--- config.mk ---
export PLATFORM = asap7
export DESIGN_NAME = key_debounce_multi
export DESIGN_NICKNAME = d
export VERILOG_FILES = /design/src/rtl/key_debounce_multi.sv
export SDC_FILE = /design/constraint.sdc
export NUM_CORES = 1
export LEC_CHECK = 0
export BUFFER_PORTS_ARGS = -buffer_cell BUFx4_ASAP7_75t_R
export CAP_MARGIN = 20
export CORE_UTILIZATION = 25
export CORNER = TC
export CTS_BUF_LIST = BUFx8_ASAP7_75t_R BUFx16f_ASAP7_75t_R
export CTS_CLUSTER_DIAMETER = 5
export DETAILED_ROUTE_END_ITERATION = 10
export PLACE_DENSITY = 0.53
export SYNTH_ARGS = -nofsm -noshare
export SYNTH_HDL_FRONTEND = slang
export SYNTH_SLANG_ARGS = --single-unit
export TNS_END_PERCENT = 1
--- constraint.sdc ---
# times in ps, capacitances in fF
create_clock -name clk -period 305 [get_ports clk]
set_input_delay 45.75 -clock clk [delete_from_list [all_inputs] [get_ports clk]]
set_output_delay 45.75 -clock clk [all_outputs]
set_load 5 [all_outputs]
--- src/rtl/key_debounce_multi.sv ---
// Multi-channel push-button conditioner: per-key synchroniser, debounce,
// press/release pulses, toggle state and long-press detection.

module key_debounce_multi_lane #(
    parameter int DEBOUNCE_CYCLES = 240000,
    parameter int LONG_CYCLES     = 12000000,
    parameter int ACTIVE_LOW      = 1
) (
    input  logic clk,
    input  logic rst_n,
    input  logic pin,
    output logic level,
    output logic press,
    output logic rel,
    output logic toggle,
    output logic lng,
    output logic held
);
    localparam int   DW   = $clog2(DEBOUNCE_CYCLES);
    localparam int   HW   = $clog2(LONG_CYCLES);
    localparam logic IDLE = (ACTIVE_LOW != 0) ? 1'b1 : 1'b0;
    localparam logic [DW-1:0] DMAX = DW'(DEBOUNCE_CYCLES - 1);
    localparam logic [HW-1:0] HMAX = HW'(LONG_CYCLES - 1);

    logic [1:0]    sync;
    logic [DW-1:0] dcnt;
    logic [HW-1:0] hcnt;
    logic          s;
    logic          accept;

    // XOR with the idle level maps the synchronised pin to 1 = pressed
    assign s      = sync[1] ^ IDLE;
    assign accept = (s != level) && (dcnt == DMAX);

    always_ff @(posedge clk or negedge rst_n) begin
        if (!rst_n) begin
            sync   <= {2{IDLE}};
            dcnt   <= '0;
            hcnt   <= '0;
            level  <= 1'b0;
            press  <= 1'b0;
            rel    <= 1'b0;
            toggle <= 1'b0;
            lng    <= 1'b0;
            held   <= 1'b0;
        end else begin
            sync  <= {sync[0], pin};
            press <= 1'b0;
            rel   <= 1'b0;
            lng   <= 1'b0;

            if (s == level) begin
                dcnt <= '0;
            end else if (accept) begin
                dcnt  <= '0;
                level <= s;
                press <= s;
                rel   <= ~s;
                if (s)
                    toggle <= ~toggle;
            end else begin
                dcnt <= dcnt + 1'b1;
            end

            // hcnt freezes once held is set; only an accepted release clears it
            if (accept && !s) begin
                held <= 1'b0;
                hcnt <= '0;
            end else if (!level) begin
                hcnt <= '0;
            end else if (!held) begin
                if (hcnt == HMAX) begin
                    lng  <= 1'b1;
                    held <= 1'b1;
                end else begin
                    hcnt <= hcnt + 1'b1;
                end
            end
        end
    end
endmodule

module key_debounce_multi #(
    parameter int NUM_KEYS        = 3,
    parameter int DEBOUNCE_CYCLES = 240000,
    parameter int LONG_CYCLES     = 12000000,
    parameter int ACTIVE_LOW      = 1
) (
    input  logic                clk,
    input  logic                rst_n,
    input  logic [NUM_KEYS-1:0] key_in,
    output logic [NUM_KEYS-1:0] key_level,
    output logic [NUM_KEYS-1:0] key_press,
    output logic [NUM_KEYS-1:0] key_release,
    output logic [NUM_KEYS-1:0] key_toggle,
    output logic [NUM_KEYS-1:0] key_long,
    output logic [NUM_KEYS-1:0] key_held
);
    for (genvar i = 0; i < NUM_KEYS; i++) begin : g_lane
        key_debounce_multi_lane #(
            .DEBOUNCE_CYCLES (DEBOUNCE_CYCLES),
            .LONG_CYCLES     (LONG_CYCLES),
            .ACTIVE_LOW      (ACTIVE_LOW)
        ) u_lane (
            .clk    (clk),
            .rst_n  (rst_n),
            .pin    (key_in[i]),
            .level  (key_level[i]),
            .press  (key_press[i]),
            .rel    (key_release[i]),
            .toggle (key_toggle[i]),
            .lng    (key_long[i]),
            .held   (key_held[i])
        );
    end
endmodule

--- asap7_excerpts/config.mk ---
# Some lines of asap7/config.mk
# A value set with ?= is a default, which the design's own settings replace.
export DONT_USE_CELLS          = *x1p*_ASAP7* *xp*_ASAP7*
export DONT_USE_CELLS          += SDF* ICG*
export PLACE_DENSITY ?= 0.60
export MIN_ROUTING_LAYER       ?= M2
export MIN_CLK_ROUTING_LAYER   ?= M4
export MAX_ROUTING_LAYER       ?= M7
--- asap7_excerpts/tech.lef ---
# Some lines of asap7/lef/asap7_tech_1x_201209.lef
LAYER M1
  TYPE ROUTING ;
  DIRECTION VERTICAL ;
  PITCH 0.036 ;
  WIDTH 0.018 ;
END M1
LAYER M2
  TYPE ROUTING ;
  DIRECTION HORIZONTAL ;
  WIDTH 0.018 ;
  PITCH 0.045 0.036 ;
END M2
LAYER M3
  TYPE ROUTING ;
  DIRECTION VERTICAL ;
  PITCH 0.036 ;
  WIDTH 0.018 ;
END M3
LAYER M4
  TYPE ROUTING ;
  DIRECTION HORIZONTAL ;
  PITCH 0.048 ;
  WIDTH 0.024 ;
END M4
LAYER M5
  TYPE ROUTING ;
  DIRECTION VERTICAL ;
  PITCH 0.048 ;
  WIDTH 0.024 ;
END M5
LAYER M6
  TYPE ROUTING ;
  DIRECTION HORIZONTAL ;
  PITCH 0.064 ;
  WIDTH 0.032 ;
END M6
LAYER M7
  TYPE ROUTING ;
  DIRECTION VERTICAL ;
  PITCH 0.064 ;
  WIDTH 0.032 ;
  TYPE ROUTING ;
  DIRECTION VERTICAL ;
END M7
# Some lines of asap7/lef/asap7sc7p5t_28_R_1x_220121a.lef
SITE asap7sc7p5t
  CLASS CORE ;
  SIZE 0.054 BY 0.270 ;
END asap7sc7p5t
--- asap7_excerpts/setRC.tcl ---
# Some lines of asap7/setRC.tcl
# kohm/um and fF/um, for estimates until the routed wires are extracted.
set_layer_rc -layer M2 -resistance 4.62311E-02 -capacitance 1.84542E-01
set_layer_rc -layer M3 -resistance 3.63251E-02 -capacitance 1.53955E-01
set_layer_rc -layer M4 -resistance 2.03083E-02 -capacitance 1.89434E-01
set_layer_rc -layer M5 -resistance 1.93005E-02 -capacitance 1.71593E-01
set_layer_rc -layer M6 -resistance 1.18619E-02 -capacitance 1.76146E-01
set_layer_rc -layer M7 -resistance 1.25311E-02 -capacitance 1.47030E-01
set_wire_rc -signal -resistance 3.23151E-02 -capacitance 1.73323E-01
set_wire_rc -clock -resistance 5.13971E-02 -capacitance 1.44549E-01
--- asap7_excerpts/cells.lib ---
/* Parts of the Liberty data used for synthesis and timing (excerpt, values as in the source). It
   holds, for a selection of cell families, the type with the most total area after synthesis. It
   also covers part of the worst setup path after layout. Some of that path's arcs have their delay
   table, with only the index points near the path's slews and loads. Of an arc's conditions, only
   those that set its delay on the path are kept. The other tables are samples, cut to their first
   index points. All files have the units and conditions of the first. Other cells, attributes and
   tables are omitted. */
/* asap7/lib/NLDM/asap7sc7p5t_INVBUF_RVT_TT_nldm_220122.lib.gz */
library (asap7sc7p5t_INVBUF_RVT_TT_nldm_211120) {
  delay_model : table_lookup;
  capacitive_load_unit (1,ff);
  leakage_power_unit : "1pW";
  time_unit : "1ps";
  voltage_unit : "1V";
  input_threshold_pct_fall : 50;
  input_threshold_pct_rise : 50;
  nom_temperature : 25;
  nom_voltage : 0.7;
  output_threshold_pct_fall : 50;
  output_threshold_pct_rise : 50;
  slew_lower_threshold_pct_fall : 10;
  slew_lower_threshold_pct_rise : 10;
  slew_upper_threshold_pct_fall : 90;
  slew_upper_threshold_pct_rise : 90;
  operating_conditions (PVT_0P7V_25C) {
    process : 1;
    temperature : 25;
    voltage : 0.7;
  }
  lu_table_template (delay_template_7x7_x1) {
    variable_1 : input_net_transition;
    variable_2 : total_output_net_capacitance;
  }
  cell (BUFx3_ASAP7_75t_R) {
    area : 0.08748;
    pin (Y) {
      direction : output;
      function : "A";
      timing () {
        related_pin : "A";
        timing_sense : positive_unate;
        timing_type : combinational;
        cell_fall (delay_template_7x7_x1) {
          index_1 ("40, 80");
          index_2 ("2.88, 5.76, 11.52");
          values ( \
            "30.5576, 34.4179, 41.1153", \
            "39.3076, 43.3931, 50.3196" \
          );
        }
      }
    }
    pin (A) {
      direction : input;
      capacitance : 0.62959;
    }
  }
}
/* asap7/lib/NLDM/asap7sc7p5t_SEQ_RVT_TT_nldm_220123.lib */
library (asap7sc7p5t_SEQ_RVT_TT_nldm_220123) {
  lu_table_template (delay_template_7x7) {
    variable_1 : input_net_transition;
    variable_2 : total_output_net_capacitance;
  }
  power_lut_template (passive_power_template_7x1) {
    variable_1 : input_transition_time;
  }
  cell (DFFASRHQNx1_ASAP7_75t_R) {
    area : 0.37908;
    leakage_power () {
      value : 288.555;
    }
    pin (QN) {
      direction : output;
      function : "IQN";
      timing () {
        related_pin : "CLK";
        timing_sense : non_unate;
        timing_type : rising_edge;
        cell_fall (delay_template_7x7) {
          index_1 ("10, 20");
          index_2 ("1.44, 2.88, 5.76");
          values ( \
            "59.8579, 68.9454, 82.3745", \
            "63.2169, 72.3062, 85.7377" \
          );
        }
      }
    }
    pin (CLK) {
      direction : input;
      capacitance : 0.462899;
      internal_power () {
        when : "(!D * !RESETN * !SETN * !QN)";
        rise_power (passive_power_template_7x1) {
          index_1 ("5, 10");
          values ( \
            "0.267014, 0.264108" \
          );
        }
      }
    }
    pin (D) {
      direction : input;
      capacitance : 0.561679;
    }
    pin (RESETN) {
      direction : input;
      capacitance : 0.73979;
    }
    pin (SETN) {
      direction : input;
      capacitance : 1.07945;
    }
    ff (IQN,IQNN) {
      clear : "!SETN";
      clocked_on : "CLK";
      next_state : "!D";
      preset : "!RESETN";
    }
  }
}
/* asap7/lib/NLDM/asap7sc7p5t_SIMPLE_RVT_TT_nldm_211120.lib.gz */
library (asap7sc7p5t_SIMPLE_RVT_TT_nldm_211120) {
  lu_table_template (delay_template_7x7_x1) {
    variable_1 : input_net_transition;
    variable_2 : total_output_net_capacitance;
  }
  power_lut_template (power_template_7x7_x1) {
    variable_1 : input_transition_time;
    variable_2 : total_output_net_capacitance;
  }
  cell (AND2x2_ASAP7_75t_R) {
    area : 0.08748;
    pin (Y) {
      direction : output;
      function : "(A * B)";
      timing () {
        related_pin : "B";
        timing_sense : positive_unate;
        timing_type : combinational;
        cell_rise (delay_template_7x7_x1) {
          index_1 ("5, 10, 20");
          index_2 ("1.44, 2.88, 5.76");
          values ( \
            "19.3874, 22.9997, 29.2926", \
            "21.042, 24.6474, 30.9179", \
            "24.0901, 27.6689, 33.958" \
          );
        }
      }
    }
    pin (A) {
      direction : input;
      capacitance : 0.483326;
    }
    pin (B) {
      direction : input;
      capacitance : 0.526322;
    }
  }
  cell (AND3x1_ASAP7_75t_R) {
    area : 0.08748;
    leakage_power () {
      value : 100.76;
    }
    pin (Y) {
      direction : output;
      function : "(A * B * C)";
      internal_power () {
        related_pin : "C";
        rise_power (power_template_7x7_x1) {
          index_1 ("5, 10, 20");
          index_2 ("0.72, 1.44");
          values ( \
            "0.0961498, 0.100344", \
            "0.092988, 0.09699", \
            "0.0883267, 0.0919577" \
          );
        }
      }
    }
    pin (A) {
      direction : input;
      capacitance : 0.589755;
    }
    pin (B) {
      direction : input;
      capacitance : 0.553015;
    }
    pin (C) {
      direction : input;
      capacitance : 0.55229;
    }
  }
  cell (OR3x1_ASAP7_75t_R) {
    area : 0.08748;
    leakage_power () {
      value : 98.7865;
    }
    pin (Y) {
      direction : output;
      function : "(A) + (B) + (C)";
      timing () {
        related_pin : "A";
        timing_sense : positive_unate;
        timing_type : combinational;
        cell_fall (delay_template_7x7_x1) {
          index_1 ("10, 20");
          index_2 ("0.72, 1.44");
          values ( \
            "26.7856, 30.3813", \
            "29.6559, 33.2429" \
          );
        }
      }
    }
    pin (A) {
      direction : input;
      capacitance : 0.591509;
    }
    pin (B) {
      direction : input;
      capacitance : 0.553062;
    }
    pin (C) {
      direction : input;
      capacitance : 0.553348;
    }
  }
  cell (OR4x1_ASAP7_75t_R) {
    area : 0.10206;
    pin (Y) {
      direction : output;
      function : "(A) + (B) + (C) + (D)";
      timing () {
        related_pin : "A";
        timing_sense : positive_unate;
        timing_type : combinational;
        cell_fall (delay_template_7x7_x1) {
          index_1 ("20, 40");
          index_2 ("1.44, 2.88, 5.76");
          values ( \
            "38.9533, 45.5377, 56.5837", \
            "44.657, 51.1899, 62.2446" \
          );
        }
      }
    }
    pin (A) {
      direction : input;
      capacitance : 0.596175;
    }
    pin (B) {
      direction : input;
      capacitance : 0.551855;
    }
    pin (C) {
      direction : input;
      capacitance : 0.547777;
    }
    pin (D) {
      direction : input;
      capacitance : 0.567232;
    }
  }
  cell (XNOR2x2_ASAP7_75t_R) {
    area : 0.16038;
    pin (Y) {
      direction : output;
      function : "(A * B) + (!A * !B)";
      timing () {
        related_pin : "B";
        timing_sense : negative_unate;
        timing_type : combinational;
        when : "!A";
        cell_rise (delay_template_7x7_x1) {
          index_1 ("10, 20");
          index_2 ("1.44, 2.88, 5.76");
          values ( \
            "29.7374, 33.0178, 39.0257", \
            "32.7222, 36.0274, 42.0367" \
          );
        }
      }
    }
    pin (A) {
      direction : input;
      capacitance : 0.972655;
    }
    pin (B) {
      direction : input;
      capacitance : 0.940348;
    }
  }
}
==> Yosys cells after proc, flatten, opt, wreduce, memory -nomap -nowiden <==
Index checks and enable logic that the tools add are counted.
{ "classes": {"n_addsub": 6, "eq_ne": 18, "mux": 51, "bitwise_logic": 9, "reduce_logical": 18} }
{ "ops": {"columns": ["cell", "count"], "rows": [
  ["two-way mux 24 bit", 12],
  ["two-way mux 18 bit", 6],
  ["adder 24 x 1 -> 24 bit (second input constant)", 3],
  ["equality test 24 bit (second input constant)", 3],
  ["adder 18 x 1 -> 18 bit (second input constant)", 3],
  ["equality test 18 bit (second input constant)", 3],
  ["two-way mux 1 bit", 33],
  ["!= test 3 bit (second input constant)", 6],
  ["AND reduction 2 bit", 6],
  ["NOT 1 bit", 9],
  ["AND reduction 3 bit", 3],
  ["logical AND 1 bit", 6],
  ["nonzero test 2 bit", 3],
  ["equality test 1 bit", 3],
  ["!= test 1 bit", 3]
]} }
{ "word_totals": {"register_bits": 150, "in_bits": 5, "out_inout_bits": 18, "wordCells": 129} }

==> Longest topological paths before layout <==
{ "depth": {"ltp_word": 6, "depth_mapped": 8} }

==> Hierarchy <==
A second synthesis with hierarchy kept.
{ "unflattened": {"hier_cells": 811, "area_unflattened_um2": 123.201} }
{ "by_module_without_submodules": {"columns": ["mod", "n_inst", "cells_each", "area_each_um2"], "rows": [
  ["key_debounce_multi_lane at g_lane[1].u_lane ...", 2, 276, 41.699],
  ["key_debounce_multi_lane at g_lane[0].u_lane", 1, 259, 39.803]
]} }

==> Least setup slack after synthesis <==
OpenSTA, ideal clock, no wires.
{ "synth_timing": {"path_kind": "register to register", "from": "reg g_lane[1].u_lane.dcnt[0]", "to": "reg g_lane[1].u_lane.hcnt[18]", "setup_ps": 8.5, "t_arrival_ps": 319.8, "required_ps": 296.5, "setup_slack_ps": -23.3, "stages_incl_launch_ff": 8, "path_buffers": 2, "synth_period_minus_slack_ps": 328.3, "path_cell_list": "DFFASRHQNx1 OR5x1 BUFx3 OR3x1 OR5x1 AND2x4 BUFx6f OA211x2"} }
{ "synth_between": {"elab_chain_len": 5} }
{ "synth_lines": {"columns": ["element", "line", "text"], "rows": [
  ["start: declaration", "26", "logic [DW-1:0] dcnt;"],
  ["start signal: assignment", "62", "dcnt <= dcnt + 1'b1;"],
  ["equality test 18 bit (*)", "33", "assign accept = (s != level) && (dcnt == DMAX);"],
  ["logical AND 1 bit (*)", "33", null],
  ["logical AND 1 bit (*)", "66", "if (accept && !s) begin"],
  ["!= test 3 bit (no line)", null, null],
  ["AND reduction 2 bit (no line)", null, null],
  ["end signal: assignment", "76", "hcnt <= hcnt + 1'b1;"],
  ["end: declaration", "27", "logic [HW-1:0] hcnt;"]
]} }
Every way passes the cells marked *; elsewhere a longest branch is shown, timed or not.
A chain may end at the register's enable or synchronous reset.

==> Worst setup path in the final report <==
{ "layout_timing": {"from": "reg g_lane[0].u_lane.hcnt[4]", "to": "reg g_lane[0].u_lane.hcnt[14]"} }
{ "layout_between": {"elab_chain_len": 5} }
{ "layout_lines": {"columns": ["element", "line", "text"], "rows": [
  ["start: declaration", "27", null],
  ["start signal: assignment", "76", null],
  ["adder 24 x 1 -> 24 bit", "76", null],
  ["two-way mux 24 bit", "72", "if (hcnt == HMAX) begin"],
  ["two-way mux 24 bit", "71", "end else if (!held) begin"],
  ["two-way mux 24 bit", "69", "end else if (!level) begin"],
  ["two-way mux 24 bit", "66", null]
]} }
Parallel ways exist; a longest one is shown, timed or not. The select of a mux whose other input is x is not followed.

==> Use of the excerpt's cells after synthesis <==
{ "synth_cell_usage": {"columns": ["cell", "count", "total_area_um2"], "rows": [
  ["DFFASRHQNx1", 150, 56.862],
  ["AND3x1", 79, 6.911],
  ["OR3x1", 61, 5.336],
  ["OR4x1", 34, 3.470],
  ["AND2x2", 39, 3.412],
  ["XNOR2x2", 18, 2.887],
  ["BUFx3", 1, 0.087],
  ["types not in the excerpt (23)", 412, 38.170],
  ["all cells", 794, 117.136]
]} }

==> Worst setup path after layout, arc by arc <==
Extracted parasitics: loads include the wires, and delays are computed at the effective capacitance, not at the whole load.
{ "layout_launch": {"path_kind": "register to register", "launch_clock_arrival_ps": 78.2} }
{ "layout_path_arcs": {"columns": ["cell", "arc", "edges", "input_wire_delay_ps", "input_transition_ps", "fanout", "output_load_fF", "arc_delay_ps", "out_arrival_ps"], "rows": [
  ["DFFASRHQNx1", "CLK -> QN", "rise -> fall", 0.0, 12.6, 4, 2.58, 67.8, 146.1],
  ["OR4x1", "A -> Y", "fall -> fall", 0.2, 36.4, 2, 1.90, 45.6, 191.8],
  ["OR5x1", "C -> Y", "fall -> fall", 0.3, 23.0, 6, 4.54, 64.9, 257.0],
  ["BUFx3", "A -> Y", "fall -> fall", 0.6, 45.8, 4, 3.01, 32.0, 289.6],
  ["OR3x1", "A -> Y", "fall -> fall", 0.1, 12.8, 1, 1.07, 29.3, 319.0],
  ["XNOR2x2", "B -> Y", "fall -> rise", 0.1, 14.3, 1, 0.72, 29.4, 348.5],
  ["AND2x2", "B -> Y", "rise -> rise", 0.1, 9.5, 1, 0.71, 19.0, 367.6]
]} }
{ "layout_path_end": {"t_arrival_ps": 367.7, "required_ps": 363.0, "setup_slack_ps": -4.7} }

==> flow_summary_export.csv <==
group,metric,value,unit
run_status,status,"complete, but fails checks",
run_status,violations,"setup timing",
logic_synthesis,synthXorXnorAreaFrac,4.93,%
finish,fin_area,144,µm²
placement,placed_area,136,µm²
drt,wl,2.09,mm
min_path,min-delay-start,"key_in[0]",
sta,rsz0062_at_grt,"yes",
logic_synthesis,synthCells,794,
power_and_ir_drop,p_per_area,7420,mW/mm²
drt,vias_per_cell,6.39,
min_path,hold_path_class,"in -> reg",
clocking,cts_buffers,17,
drt,wl_per_cell,1.71,µm
finish,diodes,0,
critical_path,critPathRequiredTime,363,ps
drt,ant_nets,0,
logic_synthesis,synthArstFlopShare,100,%
sta,slew_viol_final,0,
sta,max_freq,3.23,GHz
logic_synthesis,ys.flop_type,"DFFASRHQNx1",
finish,area_growth,23.0,%
global_routing,grt_use_total,4.72,%
placement,globalplace.congestion,0.536,
logic_synthesis,synth.avg_cell_area,0.148,µm²
critical_path,crit_path_top_delay_cell,"DFFASRHQNx1",
critical_path,end_kind,"register",
sta,fin_crit_sh,102,%
clocking,cts_buffer_depth,2,
finish,fillCellCount,2115,
sta,finClkSkew,6.51,ps
critical_path,rrSetupSlack,-5,ps
floorplanning,core_area,461,µm²
logic_synthesis,synth_top_cell_area_share,48.5,%
critical_path,path_class,"reg -> reg",
drt,drtPass1Iterations,4,
clocking,clockRootBuffer,"BUFx8",
placement,hpwl,1.49,mm
global_routing,gr-total-overflow,0,
clocking,clk_latency,79,ps
clocking,cts.sinks,150,
drt,dr.first_iter.drc_count,98,
power_and_ir_drop,ir_worst_vdd,4410,µV
critical_path,rr_worst_depth,6,
logic_synthesis,ys_seq_elements,150,
critical_path,crit_arrival,368,ps
min_path,whs_endpoint,"g_lane[0].u_lane.sync[0]$_DFF_PN1_",
flow_run,drv_cap,0,
floorplanning,ios,23,
logic_synthesis,synth_compound_area_share,10.5,%
logic_synthesis,synth_largest_area_cell,"DFFASRHQNx1",
sta,holdWs,9.11,ps
finish,multi_input_area,53.3,µm²
drt,num_vias,7816,
clocking,clkTransAtPathRegs,14,ps
placement,port-buffer-count,22,
floorplanning,start_util,25.4,%
logic_synthesis,synthDistinctLibCells,30,
finish,nNetsFinal,1057,
sta,setup-violations-final,8,
logic_synthesis,synth-seq-area-share,48.5,%
floorplanning,die_area,559,µm²
critical_path,slowest_delay,68,ps
global_routing,grt_pass1_wl,3.49,mm
critical_path,r2r-end,"g_lane[0].u_lane.hcnt[14]$_DFFE_PN0P_",
floorplanning,dieWidth,23.6,µm
clocking,h-tree-depth,4,
logic_synthesis,synth_area_leaders,"DFFASRHQNx1 (49%), AND3x1 (5.9%), OR3x1 (4.6%), NAND2x1 (3.9%), INVx1 (3.1%)",
clocking,cts_tree,"done",
sta,fin_crit,310,ps
logic_synthesis,synthAdderAreaFrac,0,%
critical_path,r2r_start,"g_lane[0].u_lane.hcnt[4]$_DFFE_PN0P_",
min_path,hold_depth,3,
global_routing,grt_max_degree,39,
floorplanning,std_cell_rows,79,
logic_synthesis,synth_comb_area_leader,"simple AND/OR/NAND/NOR gates",
finish,regArea,56.9,µm²
logic_synthesis,syn-cell-area,117,µm²
finish,instances_no_fill,1223,
logic_synthesis,synthSimpleGateAreaFrac,29.9,%
power_and_ir_drop,total_leakage_power,0.117,µW
sta,setup_tns,-14.9,ps
finish,layout-drive-gt1-share,29.3,%
finish,final_cell_mix,"DFFASRHQNx1 (150), TIEHIx1 (150), BUFx3 (99)",
sta,max-slew-margin-rel,68.0,%
placement,dp.cells,1177,
global_routing,first_global_vias,7392,
sta,tightest_slew,102,ps
critical_path,critical_path.max_fanout,6,
logic_synthesis,yosys_warnings,1,
floorplanning,fp.dieH,23.6,µm
drt,drc,0,
critical_path,cp_cell_sequence,"OR4x1, OR5x1, BUFx3, OR3x1, XNOR2x2, AND2x2",
sta,finalHoldViolations,0,
critical_path,crit_path_start_kind,"register",
sta,setup_slack,-4.70,ps
synthesized netlist by cell type (8+ instances only):
master       number
OR5x1            19
AND2x2           39
OA211x2          23
OAI21x1          30
OR4x1            34
OA21x2            8
AND4x1           12
AND3x1           79
NAND2x1          52
BUFx2            42
DFFASRHQNx1     150
OR3x1            61
AO21x1           26
NOR2x1           28
OR2x2            31
XNOR2x2          18
NOR3x1           10
XOR2x2           18
INVx1            83
worst max-delay path by stage:
stage,from,to,slack [ps],depth (start not counted)
floorplan,g_lane[1].u_lane.dcnt[1]$_DFF_PN0_,g_lane[1].u_lane.hcnt[21]$_DFFE_PN0P_,-21,7
global placement,g_lane[0].u_lane.hcnt[4]$_DFFE_PN0P_,g_lane[0].u_lane.hcnt[14]$_DFFE_PN0P_,-10,6
detailed placement,g_lane[0].u_lane.hcnt[4]$_DFFE_PN0P_,g_lane[0].u_lane.hcnt[14]$_DFFE_PN0P_,-11,6
CTS,g_lane[2].u_lane.dcnt[3]$_DFF_PN0_,g_lane[2].u_lane.dcnt[13]$_DFF_PN0_,-3,6
global route,g_lane[0].u_lane.hcnt[4]$_DFFE_PN0P_,g_lane[0].u_lane.hcnt[14]$_DFFE_PN0P_,-10,6
finish,g_lane[0].u_lane.hcnt[4]$_DFFE_PN0P_,g_lane[0].u_lane.hcnt[14]$_DFFE_PN0P_,-5,6
flip-flops by register name (all words and copies together), names as in the netlist:
| name | count |
|---|---|
| g_lane.u_lane.press | 3 |
| g_lane.u_lane.held | 3 |
| g_lane.u_lane.hcnt | 72 |
| g_lane.u_lane.lng | 3 |
| g_lane.u_lane.toggle | 3 |
| g_lane.u_lane.rel | 3 |
| g_lane.u_lane.dcnt | 54 |
| g_lane.u_lane.sync | 6 |
| g_lane.u_lane.level | 3 |
kinds of logic after synthesis:
group,after synthesis
DFF,150
and+or+nand+nor,374
buffers and inverters,128
xor gates and xnor gates,36
other,1
AOI/OAI and AO/OA,105
per-layer routing:
metal	global-route usage (%)	vias to the layer above	wire length, µm
M2	11.2	4487	913
M5	1.56	0	47
M1	-	3090	-
M6	0	0	0
M3	9.27	202	1040
M4	1.09	37	89
M7	0	-	0
worst max-delay path: cells and delay by family, from the launching register on:
kind                   cells  cell delay (ps)
XOR/XNOR                   1               29
buffers and inverters      1               32
flip-flops                 1               68
AND/OR/NAND/NOR            4              159
power breakdown:
group / switching [µW] / internal [µW]
clock network: 268 / 418
logic: 35.7 / 16.5
registers: 2.18 / 329
total: 305 / 763
final cells by class:
cell class              count  area share, %
tie cells                 150           4.55
clock buffers              20           4.05
clock inverters            12          0.658
repair buffers            135           8.57
well taps                 158           3.20
inverters                  83           2.52
flip-flops and latches    150           39.5
multi-input cells         515           37.0
stage by stage:
step	worst slack, ps	utilization [%]	total power, µW
CTS	-3.33	31.3	1080
detailed placement	-10.9	29.5	388
global route	-10.4	31.3	1110
floorplan	-21.3	-	366
finish	-4.70	31.3	1070
global placement	-9.74	29.5	388
repair_timing:
action                     CTS  global route
hold buffers                 9             0
setup buffers                5             0
setup endpoints to repair   40            36
gates cloned                 0             0
resized for setup            3             3
pin swaps                   10            12
hold endpoints to repair    23             0
Power figures use the tool's default switching activity.
